===== config.mk =====
export PLATFORM = asap7
export DESIGN_NAME = ms_alu_ctrl_flat
export DESIGN_NICKNAME = d
export VERILOG_FILES = /design/src/rtl/ms_alu_pkg.sv /design/src/rtl/ms_alu_ctrl_if.sv /design/src/rtl/ms_alu_ctrl.sv /design/src/flat_wrapper.sv
export SDC_FILE = /design/constraint.sdc
export NUM_CORES = 1
export LEC_CHECK = 0
export BUFFER_PORTS_ARGS = -buffer_cell BUFx2_ASAP7_75t_R
export CAP_MARGIN = 20
export CORE_MARGIN = 1
export CORE_UTILIZATION = 49
export CORNER = WC
export DETAILED_ROUTE_END_ITERATION = 10
export PLACE_DENSITY_LB_ADDON = 0.05
export SLEW_MARGIN = 20
export SYNTH_ARGS = -nofsm -noshare
export SYNTH_HDL_FRONTEND = slang
export SYNTH_SLANG_ARGS = --single-unit

===== constraint.sdc =====
# times in ps, capacitances in fF
create_clock -name CLKb -period 360 [get_ports CLKb]
set_input_delay 72 -clock CLKb [delete_from_list [all_inputs] [get_ports CLKb]]
set_output_delay 72 -clock CLKb [all_outputs]
set_load 2 [all_outputs]

===== src/rtl/ms_alu_pkg.sv =====
// ms_alu_pkg: FN codes, sequencer states and default width shared by the controller and the ALU
package ms_alu_pkg;
  localparam int DEF_WIDTH = 10;
  localparam logic [2:0] FN_ADD = 3'b000;
  localparam logic [2:0] FN_SUB = 3'b001;
  localparam logic [2:0] FN_INV = 3'b010;
  localparam logic [2:0] FN_AND = 3'b011;
  localparam logic [2:0] FN_OR  = 3'b100;
  localparam logic [2:0] FN_XOR = 3'b101;
  typedef enum logic [2:0] {IDLE, LOADA, EXEC, OUTG, CAPT} state_e;
  function automatic logic fn_legal(input logic [2:0] f);
    return f <= FN_XOR;
  endfunction
endpackage


===== src/rtl/ms_alu_ctrl_if.sv =====
// ms_alu_ctrl_if: front-end request/result bus plus ALU strobe bus of the sequencer
// MS_ALU_CTRL_STATUS_EN adds the Zero/Neg result flags.
interface ms_alu_ctrl_if import ms_alu_pkg::*; #(parameter int WIDTH = DEF_WIDTH) ();
  logic Start, Busy, Done, Err, Ain, Gin, Gout;
  logic [2:0] FNin, FN;
  logic [WIDTH-1:0] OpA, OpB, Res, OP, Q;
`ifdef MS_ALU_CTRL_STATUS_EN
  logic Zero, Neg;
  modport master (output Start, FNin, OpA, OpB, Q,
                  input Busy, Done, Err, Res, OP, FN, Ain, Gin, Gout, Zero, Neg);
  modport slave (input Start, FNin, OpA, OpB, Q,
                 output Busy, Done, Err, Res, OP, FN, Ain, Gin, Gout, Zero, Neg);
`else
  modport master (output Start, FNin, OpA, OpB, Q,
                  input Busy, Done, Err, Res, OP, FN, Ain, Gin, Gout);
  modport slave (input Start, FNin, OpA, OpB, Q,
                 output Busy, Done, Err, Res, OP, FN, Ain, Gin, Gout);
`endif
endinterface


===== src/rtl/ms_alu_ctrl.sv =====
// ms_alu_ctrl: sequences one ALU operation per Start through load/execute/output strobes, all on CLKb falling edges
// MS_ALU_CTRL_STATUS_EN adds registered Zero/Neg flags of the captured result.
module ms_alu_ctrl import ms_alu_pkg::*; #(
  parameter int WIDTH = DEF_WIDTH
) (
  input logic CLKb,
  input logic Rst,
  ms_alu_ctrl_if.slave bus
);
  state_e state_q, state_d;
  logic [2:0] code_q, code_d, fn_q, fn_d;
  logic [WIDTH-1:0] opb_q, opb_d, op_q, op_d, res_q, res_d;
  logic ain_q, ain_d, gin_q, gin_d, gout_q, gout_d;
  logic busy_q, busy_d, done_q, done_d, err_q, err_d;
`ifdef MS_ALU_CTRL_STATUS_EN
  logic zero_q, zero_d, neg_q, neg_d;
`endif
  // Outputs are computed for the state being entered, so every strobe is a clean register output.
  always_comb begin
    state_d = state_q;
    code_d = code_q;
    opb_d = opb_q;
    op_d = op_q;
    fn_d = fn_q;
    res_d = res_q;
    ain_d = 1'b0;
    gin_d = 1'b0;
    gout_d = 1'b0;
    busy_d = busy_q;
    done_d = 1'b0;
    err_d = 1'b0;
`ifdef MS_ALU_CTRL_STATUS_EN
    zero_d = zero_q;
    neg_d = neg_q;
`endif
    case (state_q)
      IDLE: if (bus.Start) begin
        code_d = bus.FNin;
        opb_d = bus.OpB;
        if (!fn_legal(bus.FNin)) begin
          done_d = 1'b1;
          err_d = 1'b1;
        end else if (bus.FNin == FN_INV) begin
          state_d = EXEC;
          op_d = bus.OpB;
          fn_d = bus.FNin;
          gin_d = 1'b1;
          busy_d = 1'b1;
        end else begin
          state_d = LOADA;
          op_d = bus.OpA;
          ain_d = 1'b1;
          busy_d = 1'b1;
        end
      end
      LOADA: begin
        state_d = EXEC;
        op_d = opb_q;
        fn_d = code_q;
        gin_d = 1'b1;
      end
      EXEC: begin
        state_d = OUTG;
        gout_d = 1'b1;
      end
      OUTG: state_d = CAPT;
      CAPT: begin
        state_d = IDLE;
        res_d = bus.Q;
        done_d = 1'b1;
        busy_d = 1'b0;
`ifdef MS_ALU_CTRL_STATUS_EN
        zero_d = bus.Q == '0;
        neg_d = bus.Q[WIDTH-1];
`endif
      end
      default: state_d = IDLE;
    endcase
  end
  always_ff @(negedge CLKb) begin
    if (Rst) begin
      state_q <= IDLE;
      code_q <= '0;
      opb_q <= '0;
      op_q <= '0;
      fn_q <= '0;
      res_q <= '0;
      ain_q <= 1'b0;
      gin_q <= 1'b0;
      gout_q <= 1'b0;
      busy_q <= 1'b0;
      done_q <= 1'b0;
      err_q <= 1'b0;
`ifdef MS_ALU_CTRL_STATUS_EN
      zero_q <= 1'b0;
      neg_q <= 1'b0;
`endif
    end else begin
      state_q <= state_d;
      code_q <= code_d;
      opb_q <= opb_d;
      op_q <= op_d;
      fn_q <= fn_d;
      res_q <= res_d;
      ain_q <= ain_d;
      gin_q <= gin_d;
      gout_q <= gout_d;
      busy_q <= busy_d;
      done_q <= done_d;
      err_q <= err_d;
`ifdef MS_ALU_CTRL_STATUS_EN
      zero_q <= zero_d;
      neg_q <= neg_d;
`endif
    end
  end
  assign bus.OP = op_q;
  assign bus.FN = fn_q;
  assign bus.Ain = ain_q;
  assign bus.Gin = gin_q;
  assign bus.Gout = gout_q;
  assign bus.Busy = busy_q;
  assign bus.Done = done_q;
  assign bus.Err = err_q;
  assign bus.Res = res_q;
`ifdef MS_ALU_CTRL_STATUS_EN
  assign bus.Zero = zero_q;
  assign bus.Neg = neg_q;
`endif
endmodule

===== src/flat_wrapper.sv =====
// flat-port wrapper written by rule: the top's interface ports become plain ports
module ms_alu_ctrl_flat import ms_alu_pkg::*;
#(
  parameter int WIDTH = DEF_WIDTH
)
  (CLKb, Rst, bus_Start, bus_FNin, bus_OpA, bus_OpB, bus_Q, bus_Busy, bus_Done, bus_Err, bus_Res, bus_OP, bus_FN, bus_Ain, bus_Gin, bus_Gout);
  ms_alu_ctrl_if #(.WIDTH(WIDTH)) bus_i ();
  input logic CLKb;
  input logic Rst;
  input wire logic [$bits(bus_i.Start)-1:0] bus_Start;
  input wire logic [$bits(bus_i.FNin)-1:0] bus_FNin;
  input wire logic [$bits(bus_i.OpA)-1:0] bus_OpA;
  input wire logic [$bits(bus_i.OpB)-1:0] bus_OpB;
  input wire logic [$bits(bus_i.Q)-1:0] bus_Q;
  output wire logic [$bits(bus_i.Busy)-1:0] bus_Busy;
  output wire logic [$bits(bus_i.Done)-1:0] bus_Done;
  output wire logic [$bits(bus_i.Err)-1:0] bus_Err;
  output wire logic [$bits(bus_i.Res)-1:0] bus_Res;
  output wire logic [$bits(bus_i.OP)-1:0] bus_OP;
  output wire logic [$bits(bus_i.FN)-1:0] bus_FN;
  output wire logic [$bits(bus_i.Ain)-1:0] bus_Ain;
  output wire logic [$bits(bus_i.Gin)-1:0] bus_Gin;
  output wire logic [$bits(bus_i.Gout)-1:0] bus_Gout;
  assign bus_i.Start = bus_Start;
  assign bus_i.FNin = bus_FNin;
  assign bus_i.OpA = bus_OpA;
  assign bus_i.OpB = bus_OpB;
  assign bus_i.Q = bus_Q;
  assign bus_Busy = bus_i.Busy;
  assign bus_Done = bus_i.Done;
  assign bus_Err = bus_i.Err;
  assign bus_Res = bus_i.Res;
  assign bus_OP = bus_i.OP;
  assign bus_FN = bus_i.FN;
  assign bus_Ain = bus_i.Ain;
  assign bus_Gin = bus_i.Gin;
  assign bus_Gout = bus_i.Gout;
  ms_alu_ctrl #(.WIDTH(WIDTH)) u_core (.CLKb(CLKb), .Rst(Rst), .bus(bus_i));
endmodule

==> flow_summary.ini, run 1 <==
[global_routing]
grt_max_degree = 22
grt_overflow = 0
grt_usage_pct = 7.58
grt_pass1_wl_um = 987
grt_pass1_vias = 2334

[clocking]
clkTransAtPathRegs_ps = 49
cts_root_buffer = BUFx2
htreeDepth = 2
clk_latency_ps = 83
hold_buffers = 0
cts_made_buffers = 5
tritoncts = built
cts_sinks = 45
cts_max_path_buffers = 2

[sta]
whs_ps = 110
setup_viol_count_final = 52
setup_tns_ps = -3801
fin_skew_ps = 7.88
finalHoldViolCount = 0
rsz0062_at_grt = yes
worst_slew_pin_slew_ps = 135
setup_ws_ps = -127
slew_viol_final = 0
relSlewSlack_pct = 57.9

[setup_path]
endpoint_kind = output port
cp-start-kind = flop
slowest_delay_ps = 95
r2r_cells = 6
path_class = flop to output port
arrival_ps = 415
worstReg2RegStart = u_core.state_q[1]$_SDFFE_NP0P_
critPathSlowestCell = DFFLQNx1
cp_max_fo = 2
required_ps = 288
crit_chain = INVx1 > BUFx3
r2r-end = u_core.opb_q[7]$_SDFFE_NP0P_
reg2reg_slack_ps = 0.5

[yosys]
synth_area_per_cell_um2 = 0.128
synthesis.nets = 296
synth_area_um2 = 33.2
yosys-top-cells-area = DFFLQNx1 (40%), NAND2x1 (9.5%), OA211x2 (8.8%)
yosys.area.top_type_share_pct = 39.6
yosysTopAreaCell = DFFLQNx1
ys_seq_area_share_pct = 39.6
synth-warning-count = 1
syn_inst = 260
synth_top_flop_cell = DFFLQNx1
ys_ff_latch = 45
synthArstFlopShare_pct = 0
ys_types = 23

[status]
status = finished, violations left
failed_checks = negative setup slack

[cells_and_area]
fill_cells = 372
drive_gt1_share_pct = 53.6
syn_to_final_growth_pct = 26.3
fin_nets = 367
diodes = 0
postLayoutCoreUtil_pct = 63.4

[worst_hold_path]
min_to = u_core.bus.OP[4]$_SDFFE_NP0P_
hold_path.class = flop to flop
hold_depth = 2
min_from = u_core.bus.OP[4]$_SDFFE_NP0P_

[placed_design]
gp_congestion = 0.529
numPortBuffers = 64
dpl_worst_slack_ps = -119
dp.final_hpwl_um = 449

[floorplanning]
chipWidth_um = 10.2
initial_utilization_pct = 50.2
core_um2 = 66.0
die_h_um = 10.2
rows = 30
ios = 65
die_area_um2 = 105

[power_and_ir_drop]
p_seq_share_pct = 51.3
clockPowerShare_pct = 21.0
p_int_uw = 188
leakage_nw = 607
swShare_pct = 28.2
ir_worst_vdd_uv = 1730
pwr-share-comb_pct = 27.8
p_switching_uw = 74.2
power.density_nw_per_um2 = 6280

[flow_run]
drv_cap = 0

[drt]
routed_wl_um = 627
wl_per_cell_um = 1.60
drt-pass1-iter-count = 4
vias = 2380
drcViolationCount = 0
drtIter0Drc = 76
ant_nets = 0
vias_per_cell = 6.07
-- cell type report --
type	instances	area, µm²	share of cell area (%)
inverter	37	1.91	4.56
tap	60	1.75	4.18
clock buffer	7	0.554	1.32
multi-input combinational	128	13.5	32.3
timing repair buffer	114	10.9	26.2
sequential	45	13.1	31.3
clock inverter	1	0.0729	0.174
-- placed cells by master, fill, tap and decap left out, drive strengths merged --
cell type / count
NAND2: 37
AOI21: 3
DFFLQN: 45
OR2: 1
AND2: 4
AND3: 19
INV: 38
BUF: 121
OR4: 1
NOR2: 4
AO21: 3
AND5: 1
OR3: 4
AO221: 9
OA21: 5
OA211: 25
AO32: 12
-- worst max-delay path by stage --
stage / startpoint / to / slack (ps) / depth (start not counted)
final: u_core.bus.OP[1]$_SDFFE_NP0P_ / bus_OP[1] / -127 / 2
after global routing: u_core.bus.FN[1]$_SDFFE_NP0P_ / bus_FN[1] / -141 / 2
after CTS: u_core.bus.FN[1]$_SDFFE_NP0P_ / bus_FN[1] / -132 / 2
after detailed placement: bus_FNin[2] / u_core.bus.OP[9]$_SDFFE_NP0P_ / -119 / 6
after global placement: bus_FNin[2] / u_core.bus.OP[9]$_SDFFE_NP0P_ / -116 / 6
after floorplan: bus_FNin[1] / u_core.bus.FN[1]$_SDFFE_NP0P_ / -118 / 5
-- logic make-up (layout without fill, tap and decap cells) --
kind of cell	Yosys count	count (layout)	share of synthesized area (%)
buffers and inverters	89	159	21.5
AND/OR/NAND/NOR	70	71	19.0
flip-flops	45	45	39.6
AO/OA/AOI/OAI	56	57	20.0
-- critical path: cells and delay by family (launching register included) --
family                 cells  cell delay, ps
buffers and inverters      2              56
DFF                        1              95
-- registers in the layout, indices dropped and copies added (netlist names) --
name             cells
u_core.bus.OP       10
u_core.bus.Res      10
u_core.opb_q        10
u_core.bus.FN        3
u_core.code_q        3
u_core.state_q       3
u_core.bus.Ain       1
u_core.bus.Busy      1
u_core.bus.Done      1
u_core.bus.Err       1
u_core.bus.Gin       1
u_core.bus.Gout      1
-- Yosys cell counts (3+ instances only) --
cell      number
AO221x1        9
AO32x1        12
AND3x1        18
DFFLQNx1      45
BUFx6f        17
BUFx2         29
NOR2x1         3
AO21x1         3
INVx1         37
NAND2x1       36
OA211x2       25
BUFx3          3
OA21x2         5
AND2x2         4
OR3x1          4
-- metrics by stage --
step                      cells  power, mW  area (µm²)
after floorplan             260      0.202        34.6
after global placement      370      0.201        37.6
after detailed placement    370      0.201        37.6
after CTS                   384      0.262        41.0
after global routing        392      0.272        41.9
final                       392      0.263        41.9
-- timing repair --
action / CTS / global route
pin swaps: 13 / 11
setup buffers: 4 / 7
gates cloned: 2 / 1
endpoints found under the setup margin: 57 / 51
gates resized for setup: 69 / 5
-- per-layer routing --
layer  global-route usage (%)  vias to the layer above  routed length [µm]
M7                          0                        -                   0
M1                          -                      986                   -
M2                       16.6                     1209                 241
M4                       3.25                       43                  65
M5                       2.88                        0                  35
M6                          0                        0                   0
M3                       14.4                      142                 283
-- power by group through the flow --
| stage | Clock, mW | Sequential (mW) | Combinational (mW) |
|---|---|---|---|
| after floorplan | 0 | 0.139 | 0.0630 |
| after global placement | 0 | 0.139 | 0.0622 |
| after detailed placement | 0 | 0.139 | 0.0622 |
| after CTS | 0.0563 | 0.135 | 0.0705 |
| after global routing | 0.0601 | 0.135 | 0.0766 |
| final | 0.0551 | 0.135 | 0.0730 |
Power figures use the tool's default switching activity.
==> run 2: changes to the inputs <==
--- a/config.mk
+++ b/config.mk
@@ -5,6 +5,7 @@
 export SDC_FILE = /design/constraint.sdc
 export NUM_CORES = 1
 export LEC_CHECK = 0
+export ABC_AREA = 1
 export BUFFER_PORTS_ARGS = -buffer_cell BUFx2_ASAP7_75t_R
 export CAP_MARGIN = 20
 export CORE_MARGIN = 1
==> flow_summary.ini, run 2 <==
[floorplanning]
core_um2 = 66.9
ios = 65
rows = 30
chipWidth_um = 10.3
die_h_um = 10.3
die_area_um2 = 106
initial_utilization_pct = 50.5

[sta]
setup_ws_ps = -126
fin_skew_ps = 6.66
setup_viol_count_final = 34
relSlewSlack_pct = 72.5
slew_viol_final = 0
setup_tns_ps = -3484
finalHoldViolCount = 0
rsz0062_at_grt = yes
worst_slew_pin_slew_ps = 88.1

[placed_design]
dp.cells = 450
gp_congestion = 0.544
numPortBuffers = 64
dp.final_hpwl_um = 484

[drt]
ant_nets = 0
vias_per_cell = 5.53
vias = 2733
drtIter0Drc = 19
wl_per_cell_um = 1.40
drt-pass1-iter-count = 2
drcViolationCount = 0
routed_wl_um = 691

[global_routing]
grt_pass1_wl_um = 1150
grt_pass1_vias = 2636
grt_max_degree = 27
grt_usage_pct = 8.18
grt_overflow = 0

[setup_path]
crit_family = flip-flops
cp_max_fo = 2
slowest_delay_ps = 107
crit_chain = INVx2 > BUFx6f
cp-start-kind = flop
critPathSlowestCell = DFFLQNx1
path_buf_inv = 2
endpoint_kind = output port
arrival_ps = 414
required_ps = 288
path_class = flop to output port

[yosys]
synthArstFlopShare_pct = 0
synth_top_flop_cell = DFFLQNx1
synth_area_um2 = 33.8
synthesis.nets = 316
synth_compound_area_share_pct = 33.8
synth-simple-area-share_pct = 13.7
syn_inst = 280
ys_ff_latch = 45
yosys-top-cells-count = INVx1 (71), OAI21x1 (50), DFFLQNx1 (45), AOI21x1 (28), OA21x2 (20)
synth_comb_area_leader = compound AO/OA/AOI/OAI gates
synth.most_common_cell = INVx1
synth-xor-area-share_pct = 0
ys_types = 24
synth_area_per_cell_um2 = 0.121
synth-warning-count = 1
synth-adder-area-share_pct = 0
yosys.area.top_type_share_pct = 38.8
ys_seq_area_share_pct = 38.8
yosys-top-cells-area = DFFLQNx1 (39%), OAI21x1 (17%), AOI21x1 (9.7%)
yosysTopAreaCell = DFFLQNx1

[cells_and_area]
diodes = 0
stdcell_count = 494
mostFrequentLayoutCells = BUFx2 (115), INVx1 (55), OAI21x1 (50)
syn_to_final_growth_pct = 48.4
fill_cells = 364
drive_gt1_share_pct = 50.5
final_common_cell = BUFx2
fin_nets = 470

[clocking]
cts_sinks = 45
cts_made_buffers = 5
tritoncts = built
hold_buffers = 0
clkTransAtPathRegs_ps = 47
cts_root_buffer = BUFx2
cts_max_path_buffers = 2
clk_latency_ps = 82
htreeDepth = 2

[flow_run]
drv_cap = 0

[worst_hold_path]
hold_path.class = flop to flop

[power_and_ir_drop]
ir_worst_vdd_uv = 2050
leakage_nw = 714
power.density_nw_per_um2 = 6900

[status]
failed_checks = negative setup slack
status = finished, violations left
-- run 2: final cells by class --
cell class                      count  area [µm²]  share of cell area, %
Sequential cell                    45        13.1                   26.2
Tap cell                           60        1.75                   3.49
Multi-Input combinational cell    149        16.5                   33.0
Clock buffer                        7       0.554                   1.10
Timing Repair Buffer              160        14.5                   28.9
Inverter                           73        3.67                   7.33
-- run 2: final timing paths --
path	startpoint	end	slack, ps	depth (start not counted)
max	u_core.bus.FN[1]$_SDFFE_NP0P_	bus_FN[1]	-126	2
min reg2reg	u_core.code_q[0]$_SDFFE_NP0P_	u_core.code_q[0]$_SDFFE_NP0P_	112	3
min	u_core.code_q[0]$_SDFFE_NP0P_	u_core.code_q[0]$_SDFFE_NP0P_	112	3
max reg2reg	u_core.state_q[0]$_SDFFE_NP0P_	u_core.bus.FN[2]$_SDFFE_NP0P_	17	6
-- run 2: stage by stage --
step / util (%) / total power, mW / setup slack (ps) / hold WS (ps) / cell area [µm²]
global placement: 66.3 / 0.268 / -107 / 115 / 44.4
finish: 74.9 / 0.346 / -126 / 112 / 50.1
global route: 74.9 / 0.358 / -135 / 119 / 50.1
detailed placement: 66.3 / 0.270 / -109 / 115 / 44.4
CTS: 73.3 / 0.341 / -127 / 113 / 49.0
floorplan: - / 0.240 / -81.8 / 111 / 35.3
-- run 2: timing repair --
action,CTS,global route
pin swaps,7,6
endpoints found under the setup margin,46,55
gates cloned,4,0
gates resized for setup,71,6
setup buffers,21,12
-- run 2: cell families (layout without fill, tap and decap cells) --
kind of cell    after synthesis  in the layout
buf+inv                      87            240
simple gates                 47             48
flops                        45             45
compound gates              101            101
-- run 2: where the power goes --
| part | switching (mW) | total [mW] | internal, mW |
|---|---|---|---|
| sequential | 0.00788 | 0.145 | 0.137 |
| combinational | 0.0753 | 0.148 | 0.0720 |
| clock | 0.0358 | 0.0530 | 0.0172 |
-- run 2: per-layer routing --
layer  GRT usage [%]  wire length, µm  vias to the layer above
M7                 0                0                        -
M1                 -                -                     1169
M5              2.73               30                        0
M3              15.8              316                      114
M4              2.88               58                       37
M6                 0                0                        0
M2              18.5              285                     1413
-- run 2: worst reg2reg max path, delay by kind of cell (launching register included) --
family / cells / stage delay, ps
buf+inv: 3 / 144
flops: 1 / 117
simple gates: 2 / 54
compound gates: 1 / 18
==> run 3: changes to the inputs <==
--- a/config.mk
+++ b/config.mk
@@ -8,8 +8,10 @@
 export ABC_AREA = 1
 export BUFFER_PORTS_ARGS = -buffer_cell BUFx2_ASAP7_75t_R
 export CAP_MARGIN = 20
+export CELL_PAD_IN_SITES_DETAIL_PLACEMENT = 1
+export CELL_PAD_IN_SITES_GLOBAL_PLACEMENT = 1
 export CORE_MARGIN = 1
-export CORE_UTILIZATION = 49
+export CORE_UTILIZATION = 37
 export CORNER = WC
 export DETAILED_ROUTE_END_ITERATION = 10
 export PLACE_DENSITY_LB_ADDON = 0.05
==> flow_summary.ini, run 3 (synthesis results as in run 2) <==
[worst_hold_path]
min_to = u_core.opb_q[6]$_SDFFE_NP0P_
hold_depth = 3
min_from = u_core.opb_q[6]$_SDFFE_NP0P_
hold_path.class = flop to flop

[floorplanning]
chipWidth_um = 11.6
initial_utilization_pct = 37.6
core_um2 = 89.8
die_h_um = 11.6
ios = 65
die_area_um2 = 134
rows = 35

[setup_path]
r2r-end = u_core.opb_q[0]$_SDFFE_NP0P_
path_class = flop to output port
slowest_delay_ps = 107
reg2reg_slack_ps = 17
path_buf_inv = 2
crit_family = flip-flops
required_ps = 288
worstReg2RegStart = u_core.state_q[1]$_SDFFE_NP0P_
r2r_cells = 5
crit_chain = INVx2 > BUFx6f
cp-start-kind = flop
cp_max_fo = 2
endpoint_kind = output port
arrival_ps = 417
critPathSlowestCell = DFFLQNx1

[clocking]
tritoncts = built
htreeDepth = 2
cts_made_buffers = 5
cts_max_path_buffers = 2
clk_latency_ps = 84
cts_sinks = 45
clkTransAtPathRegs_ps = 51
cts_root_buffer = BUFx2

[drt]
drt-pass1-iter-count = 2
routed_wl_um = 748
routed-wl-m4_um = 38
wl_per_cell_um = 1.50
drtIter0Drc = 13
m2Wirelength_um = 316
route.m3.wl_um = 359
vias_per_cell = 5.50
drcViolationCount = 0
vias = 2743
top_layer = M5
ant_nets = 0

[flow_run]
drv_cap = 0

[power_and_ir_drop]
swShare_pct = 35.0
ir_worst_vdd_uv = 2120
p_switching_uw = 122
power.density_nw_per_um2 = 7000
clockPowerShare_pct = 16.3
p_total_uw = 348
p_int_uw = 226
leakage_nw = 700
p_seq_share_pct = 41.6
pwr-share-comb_pct = 42.1

[global_routing]
grt_usage_pct = 7.19
grt_overflow = 0
grt_pass1_wl_um = 1250
grt_pass1_vias = 2867
grt_max_degree = 27

[cells_and_area]
fill_cells = 702
diodes = 0
final_area_um2 = 49.8
postLayoutCoreUtil_pct = 55.4
mostFrequentLayoutCells = BUFx2 (112), INVx1 (55), OAI21x1 (50)
final_common_cell = BUFx2
drive_gt1_share_pct = 50.1
fin_nets = 464
syn_to_final_growth_pct = 47.3

[placed_design]
numPortBuffers = 64
gp_congestion = 0.514
placed_area_um2 = 44.3
dp.final_hpwl_um = 542

[sta]
slew_viol_final = 0
relSlewSlack_pct = 65.9
finalHoldViolCount = 0
setup_ws_ps = -129
worst_slew_pin_slew_ps = 109
setup_viol_count_final = 29
rsz0062_at_grt = yes
fin_skew_ps = 7.24

[status]
failed_checks = negative setup slack
status = finished, violations left
[run 3: cell count changes in the layout (fill, tap and decap cells not counted), sizes merged]
cell / before / now
BUF: 167 / 161
INV: 73 / 74
[run 3: per-layer routing]
layer,track usage (%),up-vias
M5,2.49,0
M6,0,0
M4,2.08,39
M3,14.2,90
M2,16.3,1456
M7,0,-
M1,-,1158
[run 3: power by group through the flow]
stage               Clock (mW)  Sequential, mW  Combinational, mW
finish                  0.0568           0.145              0.147
CTS                     0.0580           0.145              0.145
global placement             0           0.150              0.119
global route            0.0609           0.146              0.155
floorplan                    0           0.149             0.0908
detailed placement           0           0.150              0.120
[run 3: worst max path at each step]
| stage | from | end | slack (ps) | depth (start not counted) |
|---|---|---|---|---|
| 2_1_floorplan | bus_FNin[1] | u_core.bus.OP[0]$_SDFFE_NP0P_ | -82 | 7 |
| 3_3_place_gp | bus_FNin[2] | u_core.bus.OP[0]$_SDFFE_NP0P_ | -109 | 7 |
| 3_5_place_dp | bus_FNin[2] | u_core.bus.OP[0]$_SDFFE_NP0P_ | -111 | 7 |
| 4_1_cts | u_core.bus.FN[2]$_SDFFE_NP0P_ | bus_FN[2] | -131 | 2 |
| 5_1_grt | u_core.bus.Busy$_SDFFE_NP0P_ | bus_Busy | -141 | 2 |
| 6_report | u_core.bus.FN[1]$_SDFFE_NP0P_ | bus_FN[1] | -129 | 2 |
[run 3: final cells by class]
class / count / area [µm²] / share of cell area, %
inverters: 73 / 3.69 / 7.41
well taps: 70 / 2.04 / 4.10
clock buffers: 7 / 0.554 / 1.11
multi-input cells: 149 / 16.5 / 33.2
flip-flops and latches: 45 / 13.2 / 26.4
repair buffers: 154 / 13.8 / 27.6
clock inverters: 1 / 0.0729 / 0.146
[run 3: worst reg2reg max path, stage delays in order, from the launching register on]
cell and delay [ps]:
DFFLQNx2 134, NAND2x2 43, NOR2x2 24, AND2x4 64
OAI21x1 38, AOI21x1 19
[run 3: through the flow]
stage          worst slack (ps)  setup TNS, ps  hold slack (ps)  cells
2_1_floorplan             -81.8          -1305              111    280
3_3_place_gp               -109          -4141              115    457
3_5_place_dp               -111          -4201              116    457
4_1_cts                    -131          -3645              116    491
5_1_grt                    -141          -3919              120    499
6_report                   -129          -3558              115    499
[run 3: what timing repair did]
action,CTS,global route
setup buffers,22,8
resized for setup,68,5
setup endpoints to repair,47,51
pin swaps,9,4
gates cloned,4,0
hold endpoints to repair,0,0
hold buffers,0,0
